## config.mk

```make
export PLATFORM = ihp-sg13g2
export DESIGN_NAME = alu_ctrl_seq_flat
export DESIGN_NICKNAME = d
export VERILOG_FILES = /design/src/rtl/alu_ctrl_seq_if.sv /design/src/rtl/alu_ctrl_seq.sv /design/src/flat_wrapper.sv
export SDC_FILE = /design/constraint.sdc
export NUM_CORES = 1
export LEC_CHECK = 0
export ABC_CLOCK_PERIOD_IN_PS = 2250
export BUFFER_PORTS_ARGS = -buffer_cell sg13g2_buf_2
export CELL_PAD_IN_SITES_DETAIL_PLACEMENT = 2
export CELL_PAD_IN_SITES_GLOBAL_PLACEMENT = 2
export CORE_MARGIN = 24
export CORE_UTILIZATION = 36
export CTS_BUF_LIST = sg13g2_buf_16
export DETAILED_ROUTE_END_ITERATION = 8
export GPL_ROUTABILITY_DRIVEN = 0
export HOLD_SLACK_MARGIN = 0.06
export PLACE_DENSITY_LB_ADDON = 0.1
export SLEW_MARGIN = 20
export SYNTH_ARGS = -nofsm -noshare
export SYNTH_HDL_FRONTEND = slang
export SYNTH_SLANG_ARGS = --single-unit
```

## constraint.sdc

```tcl
create_clock -name clk -period 2.25 [get_ports clk]
set_clock_uncertainty 0.15 [all_clocks]
set_input_delay 0.675 -clock clk [delete_from_list [all_inputs] [get_ports clk]]
set_output_delay 0.675 -clock clk [all_outputs]
set_load 0.03 [all_outputs]
```

## src/rtl/alu_ctrl_seq_if.sv

```systemverilog
// Instruction-in / ALU-operation-out handshake bundle for alu_ctrl_seq.
interface alu_ctrl_seq_if #(
  parameter int OPCODE_W = 5,
  parameter int FUNCT_W  = 5,
  parameter int OP_W     = 5
);
  logic                in_valid;
  logic                in_ready;
  logic [OPCODE_W-1:0] opcode;
  logic [FUNCT_W-1:0]  funct;
  logic                op_valid;
  logic                op_ready;
  logic [OP_W-1:0]     operation;
  logic                busy;
  logic                done;
  logic                illegal;
  logic [7:0]          illegal_cnt;

  modport master (
    output in_valid, opcode, funct, op_ready,
    input  in_ready, op_valid, operation, busy, done, illegal, illegal_cnt
  );

  modport slave (
    input  in_valid, opcode, funct, op_ready,
    output in_ready, op_valid, operation, busy, done, illegal, illegal_cnt
  );
endinterface

```

## src/rtl/alu_ctrl_seq.sv

```systemverilog
// Decodes opcode/funct into a registered ALU op (1-cycle latency); holds op until op_ready,
// stalls intake (in_ready=0) while waiting or during a MULTI_LAT-cycle mul/div.
module alu_ctrl_seq #(
  parameter int OPCODE_W  = 5,
  parameter int FUNCT_W   = 5,
  parameter int OP_W      = 5,
  parameter int MUL_CODE  = 8,
  parameter int DIV_CODE  = 9,
  parameter int MULTI_LAT = 4
) (
  input  logic         clk,
  input  logic         rst,
  alu_ctrl_seq_if.slave bus
);
  localparam int XW    = OPCODE_W + 3;
  localparam int CNT_W = (MULTI_LAT > 1) ? $clog2(MULTI_LAT) : 1;

  typedef enum logic [1:0] {IDLE, ISSUE, MULTI} state_t;

  state_t          state;
  logic [CNT_W-1:0] cnt;
  logic [OP_W-1:0] operation_q;
  logic            op_valid_q;
  logic            busy_q;
  logic            done_q;
  logic            illegal_q;
  logic [7:0]      illegal_cnt_q;

  logic [XW-1:0]   opc_x;
  logic            dec_legal;
  logic [OP_W-1:0] dec_op;
  logic            is_multi;
  logic            in_ready;
  logic            accept;

  // Widen opcode so codes 0..4 match even when OPCODE_W < 3.
  assign opc_x = {3'b000, bus.opcode};

  always_comb begin
    dec_legal = 1'b1;
    dec_op    = '0;
    if (opc_x == XW'(0) || opc_x == XW'(1)) begin
      dec_op = OP_W'(bus.funct);
    end else if (opc_x == XW'(2) || opc_x == XW'(3)) begin
      dec_op = '0;
    end else if (opc_x == XW'(4)) begin
      dec_op = OP_W'(1);
    end else begin
      dec_legal = 1'b0;
    end
  end

  assign is_multi = (operation_q == OP_W'(MUL_CODE)) || (operation_q == OP_W'(DIV_CODE));
  assign in_ready = !rst && ((state == IDLE) ||
                             (state == ISSUE && bus.op_ready && !is_multi));
  assign accept   = bus.in_valid && in_ready;

  always_ff @(posedge clk) begin
    if (rst) begin
      state         <= IDLE;
      cnt           <= '0;
      operation_q   <= '0;
      op_valid_q    <= 1'b0;
      busy_q        <= 1'b0;
      done_q        <= 1'b0;
      illegal_q     <= 1'b0;
      illegal_cnt_q <= '0;
    end else begin
      illegal_q <= 1'b0;
      if (accept && !dec_legal) begin
        illegal_q <= 1'b1;
        if (illegal_cnt_q != 8'hFF) illegal_cnt_q <= illegal_cnt_q + 8'd1;
      end

      case (state)
        IDLE: begin
          if (accept && dec_legal) begin
            operation_q <= dec_op;
            op_valid_q  <= 1'b1;
            state       <= ISSUE;
          end
        end
        ISSUE: begin
          if (bus.op_ready) begin
            if (is_multi) begin
              op_valid_q <= 1'b0;
              busy_q     <= 1'b1;
              cnt        <= CNT_W'(MULTI_LAT - 1);
              done_q     <= (MULTI_LAT == 1);
              state      <= MULTI;
            end else if (accept && dec_legal) begin
              operation_q <= dec_op;
            end else begin
              op_valid_q <= 1'b0;
              state      <= IDLE;
            end
          end
        end
        MULTI: begin
          if (cnt == '0) begin
            busy_q <= 1'b0;
            done_q <= 1'b0;
            state  <= IDLE;
          end else begin
            cnt    <= cnt - CNT_W'(1);
            done_q <= (cnt == CNT_W'(1));
          end
        end
        default: state <= IDLE;
      endcase
    end
  end

  assign bus.in_ready    = in_ready;
  assign bus.op_valid    = op_valid_q;
  assign bus.operation   = operation_q;
  assign bus.busy        = busy_q;
  assign bus.done        = done_q;
  assign bus.illegal     = illegal_q;
  assign bus.illegal_cnt = illegal_cnt_q;
endmodule

```

## src/flat_wrapper.sv

```systemverilog
// flat-port wrapper written by rule: the top's interface ports become plain ports
module alu_ctrl_seq_flat 
#(
  parameter int OPCODE_W  = 5,
  parameter int FUNCT_W   = 5,
  parameter int OP_W      = 5,
  parameter int MUL_CODE  = 8,
  parameter int DIV_CODE  = 9,
  parameter int MULTI_LAT = 4
)
  (clk, rst, bus_in_valid, bus_opcode, bus_funct, bus_op_ready, bus_in_ready, bus_op_valid, bus_operation, bus_busy, bus_done, bus_illegal, bus_illegal_cnt);
  alu_ctrl_seq_if #(.OPCODE_W(OPCODE_W), .FUNCT_W(FUNCT_W), .OP_W(OP_W)) bus_i ();
  input  logic clk;
  input  logic rst;
  input wire logic [$bits(bus_i.in_valid)-1:0] bus_in_valid;
  input wire logic [$bits(bus_i.opcode)-1:0] bus_opcode;
  input wire logic [$bits(bus_i.funct)-1:0] bus_funct;
  input wire logic [$bits(bus_i.op_ready)-1:0] bus_op_ready;
  output wire logic [$bits(bus_i.in_ready)-1:0] bus_in_ready;
  output wire logic [$bits(bus_i.op_valid)-1:0] bus_op_valid;
  output wire logic [$bits(bus_i.operation)-1:0] bus_operation;
  output wire logic [$bits(bus_i.busy)-1:0] bus_busy;
  output wire logic [$bits(bus_i.done)-1:0] bus_done;
  output wire logic [$bits(bus_i.illegal)-1:0] bus_illegal;
  output wire logic [$bits(bus_i.illegal_cnt)-1:0] bus_illegal_cnt;
  assign bus_i.in_valid = bus_in_valid;
  assign bus_i.opcode = bus_opcode;
  assign bus_i.funct = bus_funct;
  assign bus_i.op_ready = bus_op_ready;
  assign bus_in_ready = bus_i.in_ready;
  assign bus_op_valid = bus_i.op_valid;
  assign bus_operation = bus_i.operation;
  assign bus_busy = bus_i.busy;
  assign bus_done = bus_i.done;
  assign bus_illegal = bus_i.illegal;
  assign bus_illegal_cnt = bus_i.illegal_cnt;
  alu_ctrl_seq #(.OPCODE_W(OPCODE_W), .FUNCT_W(FUNCT_W), .OP_W(OP_W), .MUL_CODE(MUL_CODE), .DIV_CODE(DIV_CODE), .MULTI_LAT(MULTI_LAT)) u_core (.clk(clk), .rst(rst), .bus(bus_i));
endmodule
```

==> results of run 1 <==
==> power by group <==
group          switching, uW  total [uW]  internal [uW]
Combinational           25.9        40.6           14.7
Clock                    122         450            327
Sequential              1.98         513            511
==> area by class of cell <==
cell class              count  area, um2  share of cell area
clock inverters             3      16.33            0.006160
tie cells                  21      152.4             0.05749
clock buffers               5      226.8             0.08556
flip-flops and latches     21       1029              0.3881
repair buffers             35      310.3              0.1170
inverters                  11      59.88             0.02259
multi-input cells          86      856.4              0.3231
==> flip-flops by register name, indices dropped and copies added (netlist names) <==
register / count
u_core.bus.done: 1
u_core.bus.busy: 1
u_core.cnt: 2
u_core.bus.op_valid: 1
u_core.bus.operation: 5
u_core.bus.illegal: 1
u_core.state: 2
u_core.bus.illegal_cnt: 8
==> placed cells by master, fill, tap and decap left out <==
cell      netlist  layout
buf_2           0      31
dfrbpq_1       21      21
tiehi           1      21
a21oi_1        16      16
inv_1          11      14
nor2_1          9       9
nand3_1         9       9
nand2b_1        7       7
nand2_1         5       5
nand4_1         5       5
nor3_1          5       5
buf_16          0       5
o21ai_1         4       4
and2_1          4       4
buf_1           4       4
a221oi_1        3       3
a21o_1          2       2
nand3b_1        2       2
and3_1          2       2
mux2_1          2       2
a22oi_1         2       2
nor2b_1         2       2
nor4_1          2       2
nand2b_2        1       1
or2_2           1       1
mux2_2          1       1
and4_1          1       1
or3_2           1       1
==> tightest hold or removal path: cells and delay by family, from the launching register on <==
family          cells  cell delay [ns]
compound gates      1             0.05
flops               1             0.18
simple gates        1             0.03
==> cells by family (layout without fill, tap and decap cells) <==
group                  after synthesis  count (layout)  share of synthesized area
multiplexers                         3               3                    0.02839
AND/OR/NAND/NOR                     56              56                     0.2665
flip-flops                          21              21                     0.5193
buffers and inverters               15              54                    0.04487
other                                1              21                   0.003663
AO/OA/AOI/OAI                       27              27                     0.1373
==> stage by stage <==
| step | instance area, um2 | worst slack [ns] | hold slack [ns] |
|---|---|---|---|
| floorplan | 2126 | 0.4466 | 0.1669 |
| global route | 2651 | 0.1911 | 0.1739 |
| global placement | 2408 | 0.2719 | 0.1284 |
| finish | 2651 | 0.2481 | 0.1434 |
| CTS | 2651 | 0.2348 | 0.1479 |
| detailed placement | 2408 | 0.1775 | 0.1349 |
==> worst max path at each step <==
stage | cells past startpoint | end | slack [ns]
after floorplan | 2 | bus_in_ready | 0.45
after global placement | 4 | bus_in_ready | 0.27
after detailed placement | 6 | u_core.bus.illegal_cnt[6] | 0.18
after CTS | 4 | bus_in_ready | 0.23
after global routing | 4 | bus_in_ready | 0.19
final | 4 | bus_in_ready | 0.25
==> metal layers <==
layer | share of wire | wire, um
Metal5 | 0 | 0
Metal2 | 0.55 | 2626
Metal3 | 0.44 | 2078
Metal4 | 0.0088 | 42
==> impl_results.md, run 1 <==
- Post-layout util: 0.5271
- Worst path bufs/invs: 2
- Slew Viols, Final: 0
- Slew margin rel.: 0.8258
- Synth top area share: 0.5193
- Non-filler cells, final: 182
- Die Height: 122.2 um
- H-tree depth: 2
- Routed WL per cell: 26.08 um
- Well Taps: 0
- Final WL: 4.747 mm
- CP max-delay cell: nor2_1
- Lkg Pwr: 0.1543 uW
- Nets: 195
- Via count: 1,004
- Syn Inst Count: 123
- Crit path from: rst
- Fmax: 499.5 MHz
- Core Box Area: 5030 um2
- Layout Area Growth over Synthesis: 33.79%
- Detailed Route Iter0 Violations: 40
- Clock Pin Slew Worst Setup and Hold Paths: 0.02 ns
- Placed Cells: 174
- Max-fanout violation count: 0
- Power Density: 378.6 nW/um2
- Top delay family on crit path: simple AND/OR/NAND/NOR gates
- Fillers: 339
- # clock sinks: 21
- Worst-Skew Late Latency: 0.13 ns
- CTS Buffer Depth: 2
- Metal3 Use GR: 0.07067
- Max cap viols: 0
- Endpoints failing setup: 0
- Number of remaining DRC errors: 0
- GR Util All Layers: 0.04685
- CP max stage delay: 0.16 ns
- First-pass GRT wire length: 7.560 mm
- Most area-hungry cell type in the Yosys netlist: dfrbpq_1
- Number of buffers created by CTS: 5
- Die W: 122.2 um
- Syn avg cell area: 16.11 um2
- CP cell instances: buf_2 > nor2_1 > and2_1 > buf_2
- Largest net degree at the start of global routing: 9
- Worst setup SP type: primary input
- Post-DR vias/cell: 5.516
- Post CTS Setup Buffer Count: 0
- Status: completed
- Post-cts sizing count: 0
- Share of cells above drive strength 1: 0.2198
- Initial Utilization: 0.3939
- Port bufs: 31
- Netlist Area Pre-Place: 1981 um2
- Detailed placement HPWL: 3.892 mm
- Worst Tran Pin Value: 0.4367 ns
- Most instantiated cells after synthesis: 21 x dfrbpq_1, 16 x a21oi_1, 11 x inv_1, 9 x nand3_1, 9 x nor2_1
- Max VDD drop: 2.506 mV
- Setup TNS: 0 ns
- Ys Warns: 1
- Reg2reg setup slack: 0.75 ns
- Antenna violations before repair: 0
- Final Hold Viols: 0
- Worst Path Max Fanout: 7
- Antenna Nets Post-Route: 0
- Cell mode on critical path: buf_2
- Metal2 global-route usage: 0.1229
- First-pass iteration count of the detailed router: 4
- Number of synthesized register bits: 21
- Hold EP: u_core.bus.op_valid
- Tmin final: 2.002 ns
- Top FF cell, synth: dfrbpq_1
- GR Overflow Total: 0
- Worst Setup End Kind: primary output
- CP required: 1.42 ns
- Setup CP Type: primary input to primary output
- Distinct cells, synth: 26
- Hold_sp: u_core.bus.op_valid
- Routing usage on Metal4: 0
- CTS hold repair buffers: 0
- R2R depth: 5
- CTS tree: done
- Antenna Cells: 0
- Sequential-to-total area share from yosys stat: 0.5193
- Worst Hold Depth: 2
- Total Power: 1004 uW
- Top Ports: 32
- Hold/Removal Path Class: flop to flop
- Crit path DAT: 1.18 ns
- Clock Tree Root: buf_16
- Count leader, synth: dfrbpq_1
- Vias in the first global route: 1,153
- RSZ-0062 raised after global routing: false
- Die ar.: 14,930 um2
- FF-to-FF Start: u_core.bus.operation[1]
- Final period util: 0.8897
- R2R Path End: u_core.bus.illegal_cnt[6]
- Num rows: 18
- Top cells by area, synth: dfrbpq_1 52%, a21oi_1 7.3%, nand3_1 4.1%
- GRT busiest layer: Metal2
Power figures use the tool's default switching activity.
==> inputs of run 2 (changes only) <==
REMOVE_ABC_BUFFERS = 1   (was not set)
==> run 2 against run 1 <==
  * Clock-buffer cell count unchanged
  * Maximum frequency down 1.6%
  * Core utilization unchanged
  * Setup slack worse by 0.032 ns
  * Via count up 1.3%
  * Critical endpoint unchanged
  * Critical path depth unchanged
  * Sequential power about the same
  * Largest cell class unchanged
  * Die area unchanged
  * Largest power group unchanged
  * Non-clock buffer count unchanged
  * Register-to-register slack about the same
  * Final area unchanged
==> impl_results.md, run 2 (same netlist as run 1, synthesis figures left out) <==
- Worst setup SP type: primary input
- Total Power: 1006 uW
- Die Height: 122.2 um
- Status: completed
- Fmax: 491.7 MHz
- Final period util: 0.9040
- Cell mode on critical path: buf_2
- Initial Utilization: 0.3939
- Port bufs: 31
- Top delay family on crit path: simple AND/OR/NAND/NOR gates
- H-tree depth: 2
- Finished Cell Area: 2651 um2
- Well Taps: 0
- RSZ-0062 raised after global routing: false
- Post-DR vias/cell: 5.588
- Largest register FFs: 8
- Die ar.: 14,930 um2
- Setup TNS: 0 ns
- Worst Tran Pin Value: 0.4248 ns
- CTS tree: done
- GR Overflow Total: 0
- Endpoints failing setup: 0
- Clock Pin Slew Worst Setup and Hold Paths: 0.02 ns
- CP required: 1.42 ns
- Dpl cell area: 2408 um2
- Max VDD drop: 5.605 mV
- Crit path DAT: 1.21 ns
- Detailed Route Iter0 Violations: 46
- Detailed placement HPWL: 3.765 mm
- Flop pwr share: 0.510
- Lkg Pwr: 0.1570 uW
- Worst-Skew Late Latency: 0.13 ns
- Tmin final: 2.034 ns
- First-pass iteration count of the detailed router: 4
- First-pass GRT wire length: 7.588 mm
- Comb pwr share: 0.041
- Number of remaining DRC errors: 0
- Num rows: 18
- CTS hold repair buffers: 0
- CTS Buffer Depth: 2
- Post-cts sizing count: 0
- FF-to-FF Start: u_core.state[1]
- GR Util All Layers: 0.04678
- Max cap viols: 0
- Share of cells above drive strength 1: 0.2198
- Int Pwr: 853.4 uW
- Top Ports: 32
- # clock sinks: 21
- Slew Viols, Final: 0
- Core Box Area: 5030 um2
- CP max-delay cell: nor2_1
- Die W: 122.2 um
- Layout Area Growth over Synthesis: 33.79%
- Largest net degree at the start of global routing: 9
- Antenna Nets Post-Route: 0
- Switching Share: 0.1518
- Most common cell after layout, fill and taps aside: buf_2
- Sw Pwr: 152.7 uW
- Most frequent cells in the layout: 31 x buf_2, 21 x dfrbpq_1, 21 x tiehi, 16 x a21oi_1, 14 x inv_1
- Final Hold Viols: 0
- Slew margin rel.: 0.8306
- Clk pwr share: 0.449
- Hold_sp: u_core.bus.op_valid
- Vias in the first global route: 1,182
- Antenna violations before repair: 0
- Nets: 195
- Number of buffers created by CTS: 5
- Post CTS Setup Buffer Count: 0
- Power Density: 379.6 nW/um2
- Routed WL per cell: 26.51 um
- Crit path from: rst
- Hold/Removal Path Class: flop to flop
- Worst Setup End Kind: primary output
- Final WL: 4.825 mm
- Setup CP Type: primary input to primary output
- Clock Tree Root: buf_16
- Via count: 1,017
- Antenna Cells: 0
- Max-fanout violation count: 0
- Worst Path Max Fanout: 7
- CP max stage delay: 0.19 ns
- CP cell instances: buf_2 > nor2_1 > and2_1 > buf_2
- Worst path bufs/invs: 2
[run 2: cell counts in the layout (fill, tap and decap cells not counted)]
Identical to the previous run, type by type.
[run 2: final timing paths]
kind                                                  end  slack [ns]  cells after the start
worst max-delay path                         bus_in_ready        0.22                      4
worst min-delay path                  u_core.bus.op_valid        0.14                      2
worst max register to register  u_core.bus.illegal_cnt[6]        0.75                      5
worst min register to register        u_core.bus.op_valid        0.14                      2
[run 2: per-stage QoR]
step,setup slack [ns],instances,hold slack [ns],utilization
2_1_floorplan,0.4466,139,0.1599,-
3_3_place_gp,0.2380,174,0.1264,0.4787
3_5_place_dp,0.2243,174,0.1395,0.4787
4_1_cts,0.2167,182,0.1457,0.5271
5_1_grt,0.1618,182,0.1707,0.5271
6_report,0.2161,182,0.1438,0.5271
[run 2: power by group through the flow]
stage / Sequential, uW / Combinational [uW] / Clock (uW)
after floorplan: 520 / 15.8 / 0
after global placement: 517 / 38.4 / 0
after detailed placement: 517 / 40.0 / 0
after CTS: 514 / 40.8 / 459
after global routing: 514 / 46.0 / 474
final: 514 / 41.1 / 452
[run 2: area by class of cell]
type	count	area, um2
Timing Repair Buffer	35	310.3
Sequential cell	21	1029
Inverter	11	59.88
Clock inverter	3	16.33
Fill cell	322	2379
Multi-Input combinational cell	86	856.4
Clock buffer	5	226.8
Tie cell	21	152.4
[run 2: routing by layer]
layer | track usage | wire, um | vias up
Metal1 | - | - | 545
Metal5 | 0 | 0 | -
Metal4 | 0 | 2 | 0
Metal3 | 0.07191 | 2079 | 2
Metal2 | 0.1210 | 2743 | 470
[run 2: worst register-to-register path, delay by kind of cell (launching register included)]
family             cells  stage delay [ns]
DFF                    1             0.20
AOI/OAI and AO/OA      2             0.48
and+or+nand+nor        3             0.52
==> inputs of run 3 (changes only) <==
--- a/constraint.sdc
+++ b/constraint.sdc
@@ -3,3 +3,3 @@
 set_input_delay 0.675 -clock clk [delete_from_list [all_inputs] [get_ports clk]]
 set_output_delay 0.675 -clock clk [all_outputs]
-set_load 0.03 [all_outputs]
+set_load 0.005 [all_outputs]
==> run 3 against run 2 <==
  * Wire length shrank 2.5%
  * Clock-buffer cell count stayed put
  * Clock power about the same
  * Maximum frequency is 2.5% higher
  * Via count shrank 1.2%
  * Global-route usage is essentially flat
  * Combinational power fell by 12%
  * Non-clock buffer count rose by 1
  * Die area unchanged
  * Worst hold slack worse by 0.0047 ns
==> impl_results.md, run 3 (same netlist as run 1, synthesis figures left out) <==
- Status: completed
- Hold slack: 0.1391 ns
- Detailed Route Iter0 Violations: 53
- CTS hold repair buffers: 0
- Clock Tree Root: buf_16
- Power Density: 376.6 nW/um2
- Slew margin rel.: 0.8362
- Die ar.: 14,930 um2
- Endpoints failing setup: 0
- Num rows: 18
- Nets: 196
- Worst Setup End Kind: primary output
- Post-layout util: 0.5285
- GR Overflow Total: 0
- Max VDD drop: 1.905 mV
- Slew Viols, Final: 0
- Fmax: 503.8 MHz
- H-tree depth: 2
- Antenna violations before repair: 0
- Cell mode on critical path: buf_2
- Post CTS Setup Buffer Count: 0
- Placed Cells: 175
- Clock Pin Slew Worst Setup and Hold Paths: 0.02 ns
- Most frequent cells in the layout: 31 x buf_2, 21 x dfrbpq_1, 21 x tiehi, 16 x a21oi_1, 14 x inv_1
- Vias in the first global route: 1,138
- Routed Metal3 length: 1.995 mm
- Initial Utilization: 0.3939
- CTS Buffer Depth: 2
- WL Metal2: 2.704 mm
- Core Box Area: 5030 um2
- Lkg Pwr: 0.1564 uW
- Max-fanout violation count: 0
- Post-cts sizing count: 0
- Crit path DAT: 1.16 ns
- Largest net degree at the start of global routing: 9
- First-pass GRT wire length: 7.545 mm
- Post-DR vias/cell: 5.492
- Largest register FFs: 8
- Max cap viols: 0
- Setup CP Type: primary input to primary output
- Via count: 1,005
- Number of remaining DRC errors: 0
- CTS tree: done
- Detailed placement HPWL: 3.822 mm
- Antenna Nets Post-Route: 0
- Well Taps: 0
- Routed WL per cell: 25.69 um
- CP max stage delay: 0.18 ns
- WL Metal4: 2 um
- Fillers: 328
- Antenna Cells: 0
- Worst setup SP type: primary input
- CP max-delay cell: nor2_1
- # clock sinks: 21
- First-pass iteration count of the detailed router: 4
- Top Ports: 32
- Most common cell after layout, fill and taps aside: buf_2
- Worst-Skew Late Latency: 0.13 ns
- Worst Tran Pin Value: 0.4108 ns
- Pre-CTS setup slack: 0.2047 ns
- RSZ-0062 raised after global routing: false
- Die Height: 122.2 um
- Final WL: 4.702 mm
- Worst Path Max Fanout: 7
- Final period util: 0.8822
- Hold/Removal Path Class: flop to flop
- Highest routed layer: Metal4
- Setup TNS: 0 ns
- GR Util All Layers: 0.04727
- Die W: 122.2 um
- Tmin final: 1.985 ns
- Share of cells above drive strength 1: 0.2186
- Layout Area Growth over Synthesis: 34.16%
- Final Hold Viols: 0
- Non-filler cells, final: 183
- CP cell instances: buf_2 > nor2_1 > and2_1 > buf_2
- Port bufs: 31
- Worst setup margin: 0.2650 ns
- CP required: 1.42 ns
- Number of buffers created by CTS: 5
-- run 3: changes by cell type in the layout (fill, tap and decap cells not counted) --
cell	delta
buf_1	+1
-- run 3: area by class of cell --
class,count,area (um2),share of cell area
Tie cell,21,152.4,0.05734
Multi-Input combinational cell,86,856.4,0.3222
Sequential cell,21,1029,0.3870
Clock inverter,3,16.33,0.006143
Timing Repair Buffer,36,317.5,0.1195
Inverter,11,59.88,0.02253
Clock buffer,5,226.8,0.08532
-- run 3: where the power goes --
| part | internal, uW | switching, uW |
|---|---|---|
| clock network | 327 | 124 |
| registers | 511 | 2.05 |
| logic | 14.7 | 21.4 |
-- run 3: stage by stage --
stage                     area (um2)  power, uW
final                           2658       1001
after floorplan                 2097      531.6
after global placement          2415      551.4
after global routing            2658       1029
after detailed placement        2415      552.8
after CTS                       2658       1007
-- run 3: layer usage --
metal,up-vias,GRT usage
Metal1,551,-
Metal2,450,0.1242
Metal3,4,0.07116
Metal4,0,0
Metal5,-,0
-- run 3: worst max-delay path, delay by kind of cell --
| family | cells | cell delay, ns |
|---|---|---|
| buffers and inverters | 2 | 0.17 |
| AND/OR/NAND/NOR | 2 | 0.31 |
-- run 3: final timing paths --
check                                          from                        end  slack, ns  depth (start not counted)
worst max-delay path                            rst               bus_in_ready       0.27                          4
worst min register to register  u_core.bus.op_valid        u_core.bus.op_valid       0.14                          2
worst max register to register      u_core.state[1]  u_core.bus.illegal_cnt[6]       0.76                          5
worst min-delay path            u_core.bus.op_valid        u_core.bus.op_valid       0.14                          2
